<file path="config.mk">
export PLATFORM = asap7
export DESIGN_NAME = pc_unit
export DESIGN_NICKNAME = d
export VERILOG_FILES = /design/src/rtl/pc_unit.sv
export SDC_FILE = /design/constraint.sdc
export NUM_CORES = 1
export LEC_CHECK = 0
export ABC_AREA = 1
export BUFFER_PORTS_ARGS = -buffer_cell BUFx2_ASAP7_75t_R
export CORE_UTILIZATION = 59
export CORNER = TC
export CTS_CLUSTER_DIAMETER = 8
export CTS_CLUSTER_SIZE = 12
export DETAILED_ROUTE_END_ITERATION = 6
export PLACE_DENSITY = 0.94
export SYNTH_ARGS = -nofsm -noshare
export SYNTH_HDL_FRONTEND = slang
export SYNTH_SLANG_ARGS = --single-unit
</file>
<file path="constraint.sdc">
# times in ps, capacitances in fF
create_clock -name clk -period 700 [get_ports clk]
set_clock_uncertainty 5 [all_clocks]
set_input_delay 0 -clock clk [delete_from_list [all_inputs] [get_ports clk]]
set_output_delay 0 -clock clk [all_outputs]
set_load 3 [all_outputs]
</file>
<file path="src/rtl/pc_unit.sv">
// pc_unit -- program-counter stage at the front of the five-stage pipeline.
//
// Owns the PC register. After reset it fetches the 32-bit reset vector from
// data memory as two 16-bit words (low word, then high word). On an accepted
// interrupt it saves the current PC in epc and fetches the interrupt vector
// the same way. In RUN it registers the next-PC choice every cycle.
//
// Ports:
//   clk, rst          clock (rising edge), asynchronous active-high reset
//   stall             hold the PC this cycle (hazard unit)
//   next_pc_sel       00 pc+1, 01 branch_target, 10 ret_target, 11 hold
//   branch_target     resolved branch/jump/call address
//   ret_target        return address popped from the stack
//   int_req           external interrupt request (synchronous to clk)
//   mem_rdata         data-memory read data, combinational for mem_addr
//   mem_addr, mem_rd  vector-fetch address and read strobe
//   pc, pc_valid      current PC and "pc is fetchable"
//   epc               PC saved on interrupt entry
//   int_ack           one-cycle pulse while in the first interrupt-fetch cycle
module pc_unit #(
   parameter int PC_WIDTH  = 32,
   parameter int MEM_WIDTH = 16,
   parameter int RESET_VEC = 0,
   parameter int INT_VEC   = 2
) (
   input  logic                 clk,
   input  logic                 rst,
   input  logic                 stall,
   input  logic [1:0]           next_pc_sel,
   input  logic [PC_WIDTH-1:0]  branch_target,
   input  logic [PC_WIDTH-1:0]  ret_target,
   input  logic                 int_req,
   input  logic [MEM_WIDTH-1:0] mem_rdata,
   output logic [MEM_WIDTH-1:0] mem_addr,
   output logic                 mem_rd,
   output logic [PC_WIDTH-1:0]  pc,
   output logic                 pc_valid,
   output logic [PC_WIDTH-1:0]  epc,
   output logic                 int_ack
);

   typedef enum logic [2:0] {BOOT_LO, BOOT_HI, RUN, INT_LO, INT_HI} state_t;

   state_t               state, state_nxt;
   logic                 int_req_d;
   logic                 pending;
   logic                 int_edge;
   logic                 accept;
   logic [PC_WIDTH-1:0]  pc_nxt;

   // Only the rising edge counts, so a request held high enters once.
   assign int_edge = int_req & ~int_req_d;
   // Interrupt entry outranks stall-free redirects; a stall defers it.
   assign accept   = (state == RUN) & pending & ~stall;

   // State register
   always_ff @(posedge clk or posedge rst) begin
      if (rst) state <= BOOT_LO;
      else     state <= state_nxt;
   end

   // Next-state logic
   always_comb begin
      state_nxt = state;
      case (state)
         BOOT_LO: state_nxt = BOOT_HI;
         BOOT_HI: state_nxt = RUN;
         RUN:     if (accept) state_nxt = INT_LO;
         INT_LO:  state_nxt = INT_HI;
         INT_HI:  state_nxt = RUN;
         default: state_nxt = BOOT_LO;
      endcase
   end

   // State-decoded outputs
   always_comb begin
      mem_rd   = 1'b1;
      mem_addr = '0;
      pc_valid = 1'b0;
      case (state)
         BOOT_LO: mem_addr = MEM_WIDTH'(RESET_VEC);
         BOOT_HI: mem_addr = MEM_WIDTH'(RESET_VEC + 1);
         INT_LO:  mem_addr = MEM_WIDTH'(INT_VEC);
         INT_HI:  mem_addr = MEM_WIDTH'(INT_VEC + 1);
         default: begin
            mem_rd   = 1'b0;
            pc_valid = (state == RUN);
         end
      endcase
   end

   // Next PC: vector halves while fetching, selector choice in RUN.
   always_comb begin
      pc_nxt = pc;
      case (state)
         BOOT_LO, INT_LO: pc_nxt[MEM_WIDTH-1:0]        = mem_rdata;
         BOOT_HI, INT_HI: pc_nxt[PC_WIDTH-1:MEM_WIDTH] = mem_rdata;
         RUN: begin
            // On acceptance the selector is discarded and pc is held for epc.
            if (!accept && !stall) begin
               case (next_pc_sel)
                  2'b00:   pc_nxt = pc + PC_WIDTH'(1);   // wraps modulo 2^PC_WIDTH
                  2'b01:   pc_nxt = branch_target;
                  2'b10:   pc_nxt = ret_target;
                  default: pc_nxt = pc;
               endcase
            end
         end
         default: pc_nxt = pc;
      endcase
   end

   always_ff @(posedge clk or posedge rst) begin
      if (rst) begin
         pc        <= '0;
         epc       <= '0;
         int_ack   <= 1'b0;
         pending   <= 1'b0;
         int_req_d <= 1'b0;
      end else begin
         pc        <= pc_nxt;
         int_ack   <= accept;
         int_req_d <= int_req;
         // A new edge landing on the acceptance cycle must not be lost.
         pending   <= int_edge | (pending & ~accept);
         if (accept) epc <= pc;
      end
   end

endmodule

</file>
==> results of run 1 <==
-- worst register-to-register path, stage by stage (launching register included) --
cell and delay (ps):
DFFASRHQNx1 78, NAND2x1 30, NOR2x1 18, INVx1 66
AO21x2 45, OAI21x1 12, BUFx3 51, AND2x2 59
AOI21x1 13, BUFx2 20
-- worst max-delay path by stage --
stage / slack, ps / cells past startpoint / end / from
after CTS: 303 / 10 / pc[9] / state[1]
after global routing: 279 / 9 / pc[12] / state[0]
after floorplan: 428 / 7 / pc[6] / pc[1]
after global placement: 332 / 8 / pc[12] / state[0]
final: 285 / 9 / pc[12] / state[0]
after detailed placement: 322 / 9 / pc[12] / state[1]
-- metrics by stage --
step | total power, mW | hold slack (ps) | setup slack, ps | utilization [%]
CTS | 1.04 | 3.33 | 303 | 81.6
detailed placement | 0.886 | 1.78 | 322 | 71.1
global placement | 0.875 | 1.57 | 332 | 71.1
finish | 1.05 | -7.75 | 285 | 81.6
floorplan | 0.782 | -15.4 | 428 | -
global route | 1.09 | 5.40 | 279 | 81.6
-- sequential cells by signal (all words and copies together), names as in the netlist --
name,count
int_ack,1
pc,32
int_req_d,1
pending,1
epc,32
state,3
-- kinds of logic (layout without fill, tap and decap cells) --
kind of cell / count (synthesis) / in the layout
buffers and inverters: 129 / 426
AOI/OAI and AO/OA: 171 / 171
and+or+nand+nor: 256 / 256
other: 2 / 84
DFF: 70 / 70
xor gates and xnor gates: 2 / 2
-- repair_timing --
| item | in CTS | in global routing |
|---|---|---|
| setup endpoints to repair | 0 | 0 |
| hold buffers | 164 | 0 |
| endpoints found under the hold margin | 98 | 0 |
-- cells in the final DEF (no fill, tap or decap), types with 4 or more instances in the layout --
cell type,synthesis,final
OA21x2,5,5
NOR2x2,4,4
AOI21x1,36,36
AO22x1,28,28
INVx2,6,7
NAND2x1,46,46
TIELOx1,1,14
INVx1,79,78
BUFx2,32,321
NAND2x2,5,5
BUFx3,9,8
AND2x2,57,57
TIEHIx1,1,70
AND3x1,8,8
AOI22x1,14,14
OAI21x1,39,39
NOR2x1,124,124
AND4x1,6,6
AO21x1,45,45
DFFASRHQNx1,70,70
BUFx4,0,9
-- power by group through the flow --
stage                     Combinational [mW]  Clock [mW]  Sequential [mW]
after global routing                   0.712      0.0860            0.291
after detailed placement               0.597           0            0.288
after floorplan                        0.507           0            0.275
final                                  0.681      0.0820            0.287
after CTS                              0.673      0.0819            0.285
after global placement                 0.588           0            0.287
-- metal layers --
metal	GRT usage [%]	vias up
M7	0	-
M6	0	0
M5	4.90	0
M4	4.53	95
M3	29.5	552
M2	28.8	3597
M1	-	2666
-- layout make-up --
cell class,count,area share (%)
inverter,85,3.62
multi-input combinational,429,41.2
sequential,70,25.2
clock buffer,15,1.60
timing repair buffer,326,22.6
tap,84,2.32
tie,84,3.48
-- synthesized netlist by cell type --
master,instances
AOI22x1,14
BUFx6f,3
AOI21x1,36
AND4x1,6
AOI211x1,1
NAND2x1,46
OAI21x1,39
NOR3x2,1
NOR2x2,4
TIELOx1,1
NAND2x2,5
AO21x1,45
AO31x2,1
NOR2x1,124
OR3x1,2
BUFx3,9
NAND3x2,1
AND3x1,8
INVx1,79
DFFASRHQNx1,70
NAND3x1,1
AND2x2,57
OA21x2,5
INVx2,6
BUFx2,32
XOR2x2,2
NOR3x1,1
AO21x2,2
TIEHIx1,1
AO22x1,28
==> results.md, run 1 <==
* Cell Chain, Critical Path: NAND2x1 -> NOR2x1 -> INVx1 -> AO21x2 -> OAI21x1 -> BUFx3 -> AND2x2 -> AOI21x1 -> BUFx2
* Routability congestion estimate at 0.624
* Drt pass-1 iters at 4
* CTS buffer count at 9
* Design area at 105 µm²
* Post-route ant nets at 0
* Vias at 6910
* Min Clock Period, post-route at 415 ps
* Pin count of the biggest net entering global routing at 71
* Via density at around 6.3
* Worst-path clk slew at approximately 22 ps
* DRT M2 WL at about 630 µm
* Root buffer cell: BUFx4
* CTS tree: built
* Area post-placement at 91.8 µm²
* Final WL at roughly 2000 µm
* Worst setup EP type: flip-flop
* LEAKAGE at 71.7 nW
* Cell internal pwr at approximately 0.55 mW
* Post-CTS Setup Inserts at 0
* TNS Setup at 0 ps
* Critical path's slowest cell: DFFASRHQNx1
* F_max at between 2000 and 2500 MHz
* Simple-Gate Fraction of Synth Area at about 30%
* Max-slew headroom at about 15%
* Required @ worst endpoint at 741 ps
* Worst-Margin Slew at 271 ps
* Wirelength per Cell at about 1.8 µm
* Cell variety after synth at 30
* GR Util All Layers at 13.9%
* Post-Layout Cell Count at roughly 1100
* Vias in the first global route at between 6000 and 7000
* First DRT Iteration DRCs at 153
* Nets at 1091
* Share of layout cells above drive strength 1 at between 40 and 50%
* Peak supply drop at 3.87 mV
* Post-synthesis sequential area ratio at between 30% and 40%
* CTS H-tree depth at 3
* Adder-cell area share of the yosys netlist at 0%
* Core footprint at 129 µm²
* Antenna diode count at 0
* Worst skew pair latency at between 60 and 70 ps
* Largest area contributor in the netlist: DFFASRHQNx1
* Full die area at 181 µm²
* Kind of critical path: reg2reg
* DRC at 0
* R2r endpoint: pc[12]
* Die H at approximately 13 µm
* Fin crit share at 59.3%
* Largest family of logic cells by synthesized area: simple AND/OR/NAND/NOR gates
* Pins Over Slew Limit at 0
* Slowest stage delay, CP at between 70 and 80 ps
* Crit path DAT at 456 ps
* Bufs on Longest Clock Path at 2
* Sw frac at 47.5%
* Initial Util at 59.9%
* Sequential power share at 27.3%
* Reg2reg path depth at 9
* IO Count at 169
* Synth top area share at 34.3%
* Synthesized area per cell at between 0.1 and 0.15 µm²
* Max Cap Violations at 0
* Grt ovf at 0
* Cell Area, Synth at 77.4 µm²
* Chip width at 13.5 µm
* Global-route wire length before repair at 3200 µm
* Clk sinks at 70
* FILL cells at 577
* P&R area growth vs syn at 36.3%
* PostCTS Resize Cnt at 0
* Unrepaired setup endpoints after global routing: no
* Launch point of the worst reg-to-reg path: state[0]
* Flop and latch count out of synthesis at 70
* Storage element area at 26.5 µm²
* Worst setup SP type: flip-flop
* Ranking of synthesized cells by area: DFFASRHQNx1 (34%), NOR2x1 (14%), AND2x2 (6.4%)
* Critical Path Fanout Max at 32
* Power Density at 9960 nW/µm²
* Fin. Hold Viols at 6
* Combinational power share at 64.9%
* Clock network fraction of total power at 7.8%
* Area occupied by multi-input gates at 43.4 µm²
* Failing checks: negative hold slack
* R2r setup slk at about 290 ps
* YS warnings at 1
* Cells after Synth at 630
* Crit path buf inv count at 3
* Compound-Gate Fraction of Synth Area at between 20% and 30%
* Placed cells at 914
* Setup violators final at 0
* Routed wl M3 at 999 µm
* DR top layer: M5
* Row Count at 42
* Worst Hold Slack at -7.75 ps
* Hold Crit Class: in2async
* Detailed placement HPWL at 1390 µm
* Crit path max-delay family: buffers and inverters
* WL M4 at 266 µm
* Port bufs at around 150
* Psw at 0.499 mW
* Outcome: complete, but fails checks
* XOR/XNOR share of the synthesized area at less than 1%
No activity file was read; power rests on OpenSTA's default activity.
==> run 2: changes to the inputs <==
--- a/config.mk
+++ b/config.mk
@@ -7,12 +7,12 @@
 export LEC_CHECK = 0
 export ABC_AREA = 1
 export BUFFER_PORTS_ARGS = -buffer_cell BUFx2_ASAP7_75t_R
-export CORE_UTILIZATION = 59
+export CORE_UTILIZATION = 49
 export CORNER = TC
 export CTS_CLUSTER_DIAMETER = 8
 export CTS_CLUSTER_SIZE = 12
 export DETAILED_ROUTE_END_ITERATION = 6
-export PLACE_DENSITY = 0.94
+export PLACE_DENSITY = 0.84
 export SYNTH_ARGS = -nofsm -noshare
 export SYNTH_HDL_FRONTEND = slang
 export SYNTH_SLANG_ARGS = --single-unit
==> constraint.sdc (replaced) <==
# times in ps, capacitances in fF
create_clock -name clk -period 365 [get_ports clk]
set_clock_uncertainty 5 [all_clocks]
set_input_delay 0 -clock clk [delete_from_list [all_inputs] [get_ports clk]]
set_output_delay 0 -clock clk [all_outputs]
set_load 3 [all_outputs]
==> results.md, run 2 (synthesized netlist as in run 1, its figures left out) <==
* Outcome: complete, but fails checks
* Failing checks: negative hold slack
* Vias in the first global route at 6747
* Grt ovf at 0
* Vias at 6898
* Routability congestion estimate at 0.609
* Sequential power share at 26.5%
* Critical path capture point: pc[31]
* Kind of critical path: reg2reg
* Design area at 107 µm²
* Unrepaired setup endpoints after global routing: no
* Fin crit share at 97.0%
* Launch point of the worst reg-to-reg path: pc[5]
* LEAKAGE at between 70 and 80 nW
* Worst setup SP type: flip-flop
* Cell internal pwr at 1.09 mW
* Worst setup margin at 11.1 ps
* Drt pass-1 iters at 4
* PostCTS Resize Cnt at 0
* CTS tree: built
* Share of layout cells above drive strength 1 at 42.5%
* Reg2reg path depth at 12
* Max-slew headroom at 44.4%
* Combinational power share at 64.7%
* Crit path launch: pc[5]
* Min Clock Period, post-route at between 300 and 400 ps
* Antenna diode count at 0
* Hold Crit Class: in2async
* Worst-Margin Slew at 178 ps
* Port bufs at ~150
* P&R area growth vs syn at 37.9%
* Worst skew pair latency at about 65 ps
* R2r setup slk at 11 ps
* Core footprint at around 160 µm²
* Peak supply drop at 6.03 mV
* Nets at 1095
* First DRT Iteration DRCs at 121
* Full die area at 212 µm²
* Row Count at 46
* Bufs on Longest Clock Path at 2
* Area post-placement at just over 90 µm²
* Global-route wire length before repair at around 3200 µm
* DRC at 0
* Power Density at 19200 nW/µm²
* Max Cap Violations at 0
* CTS H-tree depth at 3
* Psw at just under 1 mW
* Most frequent cells in the layout: BUFx2 (316), NOR2x1 (124), INVx1 (78)
* Root buffer cell: BUFx4
* CTS buffer count at 9
* Post-route ant nets at 0
* TNS Setup at 0 ps
* Clock network fraction of total power at 8.8%
* Top flop regs: epc (32), pc (32), state (3)
* Critical Path Fanout Max at 5
* Fin. Hold Viols at 1
* Worst Hold Slack at -0.124 ps
* Final WL at 2030 µm
* Sw frac at 47.0%
* Wirelength per Cell at 1.83 µm
* Clk sinks at 70
* Worst setup EP type: flip-flop
* Via density at 6.24
* Chip width at ~15 µm
* Detailed placement HPWL at approximately 1500 µm
* R2r endpoint: pc[31]
* IO Count at 169
* Worst slack, placed at 51.2 ps
* Commonest non-fill, non-tap cell in the layout: BUFx2
* Required @ worst endpoint at 409 ps
* GR Util All Layers at between 10 and 15%
* Setup violators final at 0
* Crit path DAT at approximately 400 ps
* Pin count of the biggest net entering global routing at between 40 and 50
* Worst-path clk slew at between 20 and 25 ps
* Pins Over Slew Limit at 0
* Die H at 14.6 µm
* F_max at 2830 MHz
* Initial Util at 49.7%
[run 2: worst min-delay path by stage]
stage / startpoint / end / slack [ps] / depth (start not counted)
after floorplan: int_req / int_req_d / -15 / 0
after global placement: int_req / int_req_d / 2 / 1
after detailed placement: int_req / int_req_d / 2 / 1
after CTS: rst / epc[4] / 0.9 / 4
after global routing: branch_target[8] / pc[8] / 0.5 / 6
final: rst / pc[12] / -0.1 / 4
[run 2: layer usage]
layer | up-vias | routed length (µm) | track usage, %
M7 | - | 0 | 0
M6 | 0 | 0 | 0
M5 | 0 | 83 | 3.39
M4 | 98 | 258 | 3.61
M3 | 511 | 1030 | 25.7
M2 | 3614 | 657 | 25.7
M1 | 2675 | - | -
[run 2: repair_timing]
item                                    in CTS  in global routing
setup buffers                                0                  3
hold endpoints to repair                    71                  0
hold buffers                               161                  0
endpoints found under the setup margin       0                  1
[run 2: power groups by stage]
stage	Combinational (mW)	Sequential (mW)	Clock (mW)
floorplan	0.972	0.527	0
global placement	1.16	0.547	0
detailed placement	1.18	0.549	0
CTS	1.31	0.544	0.183
global route	1.39	0.553	0.190
finish	1.33	0.544	0.181
[run 2: cell type report]
type                       count  area, µm²
clock inverter                 1     0.0729
clock buffer                  15       1.95
sequential                    70       26.5
tie                           84       3.67
fill                         798       48.9
inverter                      85       3.82
timing repair buffer         330       24.6
multi-input combinational    429       43.4
tap                           92       2.68
[run 2: critical path: stages (launching register included)]
cell,delay [ps]
DFFASRHQNx1,83
NOR2x1,31
AND2x2,29
NAND2x1,12
NOR2x1,27
NAND2x1,35
OAI21x1,16
OAI21x1,14
BUFx2,21
NAND2x1,8
BUFx2,24
AOI21x1,12
BUFx2,19
[run 2: through the flow]
| step | instances | power, mW | utilization [%] | hold slack [ps] |
|---|---|---|---|---|
| global placement | 926 | 1.71 | 59.6 | 1.95 |
| finish | 1106 | 2.05 | 68.6 | -0.124 |
| CTS | 1103 | 2.04 | 68.4 | 0.870 |
| floorplan | 712 | 1.50 | - | -15.4 |
| detailed placement | 926 | 1.73 | 59.6 | 2.35 |
| global route | 1106 | 2.13 | 68.6 | 0.510 |
==> run 3: changes to the inputs <==
--- a/config.mk
+++ b/config.mk
@@ -7,6 +7,7 @@
 export LEC_CHECK = 0
 export ABC_AREA = 1
 export BUFFER_PORTS_ARGS = -buffer_cell BUFx2_ASAP7_75t_R
+export CORE_ASPECT_RATIO = 0.9
 export CORE_UTILIZATION = 49
 export CORNER = TC
 export CTS_CLUSTER_DIAMETER = 8
==> results.md, run 3 (synthesized netlist as in run 1, its figures left out) <==
* Worst-Margin Slew at 155 ps
* R2r setup slk at 33 ps
* Critical Path Fanout Max at 5
* Hold Crit Class: in2reg
* Reg2reg path depth at 11
* Post-Layout Cell Count at 1099
* Global-route wire length before repair at 3200 µm
* Initial Util at 50.6%
* Post-route ant nets at 0
* Max-slew headroom at between 50% and 60%
* Via density at 6.25
* Slowest stage delay, CP at between 80 and 90 ps
* Outcome: finished, final reports clean
* Full die area at between 200 and 250 µm²
* Required @ worst endpoint at 408 ps
* P&R area growth vs syn at 37.3%
* TNS Setup at 0 ps
* Setup violators final at 0
* IO Count at approximately 170
* Worst setup EP type: flip-flop
* Fin crit share at 90.9%
* Area post-placement at ~90 µm²
* Bufs on Longest Clock Path at 2
* Vias at 6870
* Row Count at 43
* Power Density at 19200 nW/µm²
* Routability congestion estimate at 0.601
* Launch point of the worst reg-to-reg path: pc[0]
* Kind of critical path: reg2reg
* Share of layout cells above drive strength 1 at 42.4%
* Placed cells at 920
* Crit path DAT at 374 ps
* Worst Hold Depth at 6
* Clk sinks at 70
* Die H at 13.9 µm
* LEAKAGE at 72.9 nW
* CTS buffer count at 9
* Worst-path clk slew at 22 ps
* R2r endpoint: pc[18]
* CTS H-tree depth at 3
* Grt ovf at 0
* Pins Over Slew Limit at 0
* Most frequent cells in the layout: BUFx2 (319), NOR2x1 (124), INVx1 (78)
* Post-CTS Setup Inserts at 0
* Fin. Hold Viols at 0
* Chip width at about 15 µm
* Cell Chain, Critical Path: NOR3x2 -> NAND2x2 -> NOR2x2 -> NAND2x2 -> INVx1 -> NAND2x1 -> AOI21x1 -> OAI21x1 -> BUFx2 -> AOI21x1 -> BUFx2
* Port bufs at 154
* Max Cap Violations at 0
* Unrepaired setup endpoints after global routing: no
* Core footprint at 153 µm²
* Antenna diode count at 0
* First DRT Iteration DRCs at 171
* Worst skew pair latency at between 60 and 70 ps
* Critical path's slowest cell: DFFASRHQNx1
* CTS tree: built
* Vias in the first global route at between 6000 and 7000
* Power, Total at 2.04 mW
* Final WL at 2030 µm
* Pin count of the biggest net entering global routing at 49
* Detailed placement HPWL at 1450 µm
* Min Clock Period, post-route at 332 ps
* F_max at 3010 MHz
* DRC at 0
* Nets at ~1100
* Commonest non-fill, non-tap cell in the layout: BUFx2
* Root buffer cell: BUFx4
* Design area at 106 µm²
* GR Util All Layers at 11.9%
* Drt pass-1 iters at 3
* Wirelength per Cell at 1.84 µm
* Worst setup SP type: flip-flop
* Hold Path Sink: pc[8]
* Peak supply drop at 6.75 mV
* Top flop regs: epc (32), pc (32), state (3)
* Min-delay src: branch_target[8]
-- run 3: cell types whose count changed in the layout (fill, tap and decap cells not counted), sizes merged --
cell,change
BUF,-1
-- run 3: cell type report --
class	instances	area, µm²
Clock buffer	15	1.85
Clock inverter	1	0.0875
Fill cell	758	46.7
Inverter	85	3.82
Multi-Input combinational cell	429	43.4
Sequential cell	70	26.5
Tap cell	86	2.51
Tie cell	84	3.67
Timing Repair Buffer	329	24.4
-- run 3: how the worst max path moves through the flow --
| stage | start | to | slack (ps) |
|---|---|---|---|
| global placement | pc[0] | pc[12] | 72 |
| global route | pc[0] | pc[18] | 21 |
| floorplan | pc[1] | pc[6] | 93 |
| CTS | pc[0] | pc[18] | 37 |
| finish | pc[0] | pc[18] | 33 |
| detailed placement | pc[0] | pc[29] | 68 |
-- run 3: per-layer routing --
metal  routed length (µm)  global-route usage (%)
M2                    679                    26.6
M3                    996                    24.3
M4                    271                    3.62
M5                     79                    3.34
M6                      0                       0
M7                      0                       0
-- run 3: where the power goes --
group | switching, mW | internal [mW] | leakage (nW)
clock | 0.0812 | 0.0941 | 2.47
combinational | 0.743 | 0.577 | 57.9
sequential | 0.136 | 0.408 | 12.5
total | 0.960 | 1.08 | 72.9
-- run 3: critical path, delay by kind of cell, from the launching register on --
family                 cells  cell delay, ps
and+or+nand+nor            5             113
DFF                        1              89
buffers and inverters      3              65
AOI/OAI and AO/OA          3              41
-- run 3: through the flow --
stage	hold slack (ps)	utilization, %	setup WS [ps]
floorplan	-15.4	-	92.6
detailed placement	1.84	60.4	67.7
CTS	1.69	69.5	37.1
finish	3.08	69.5	33.2
global placement	1.79	60.4	71.5
global route	4.01	69.5	21.3
-- run 3: timing repair --
action | in CTS | in global routing
hold buffers | 163 | 0
resized for setup | 0 | 0
endpoints found under the hold margin | 66 | 0
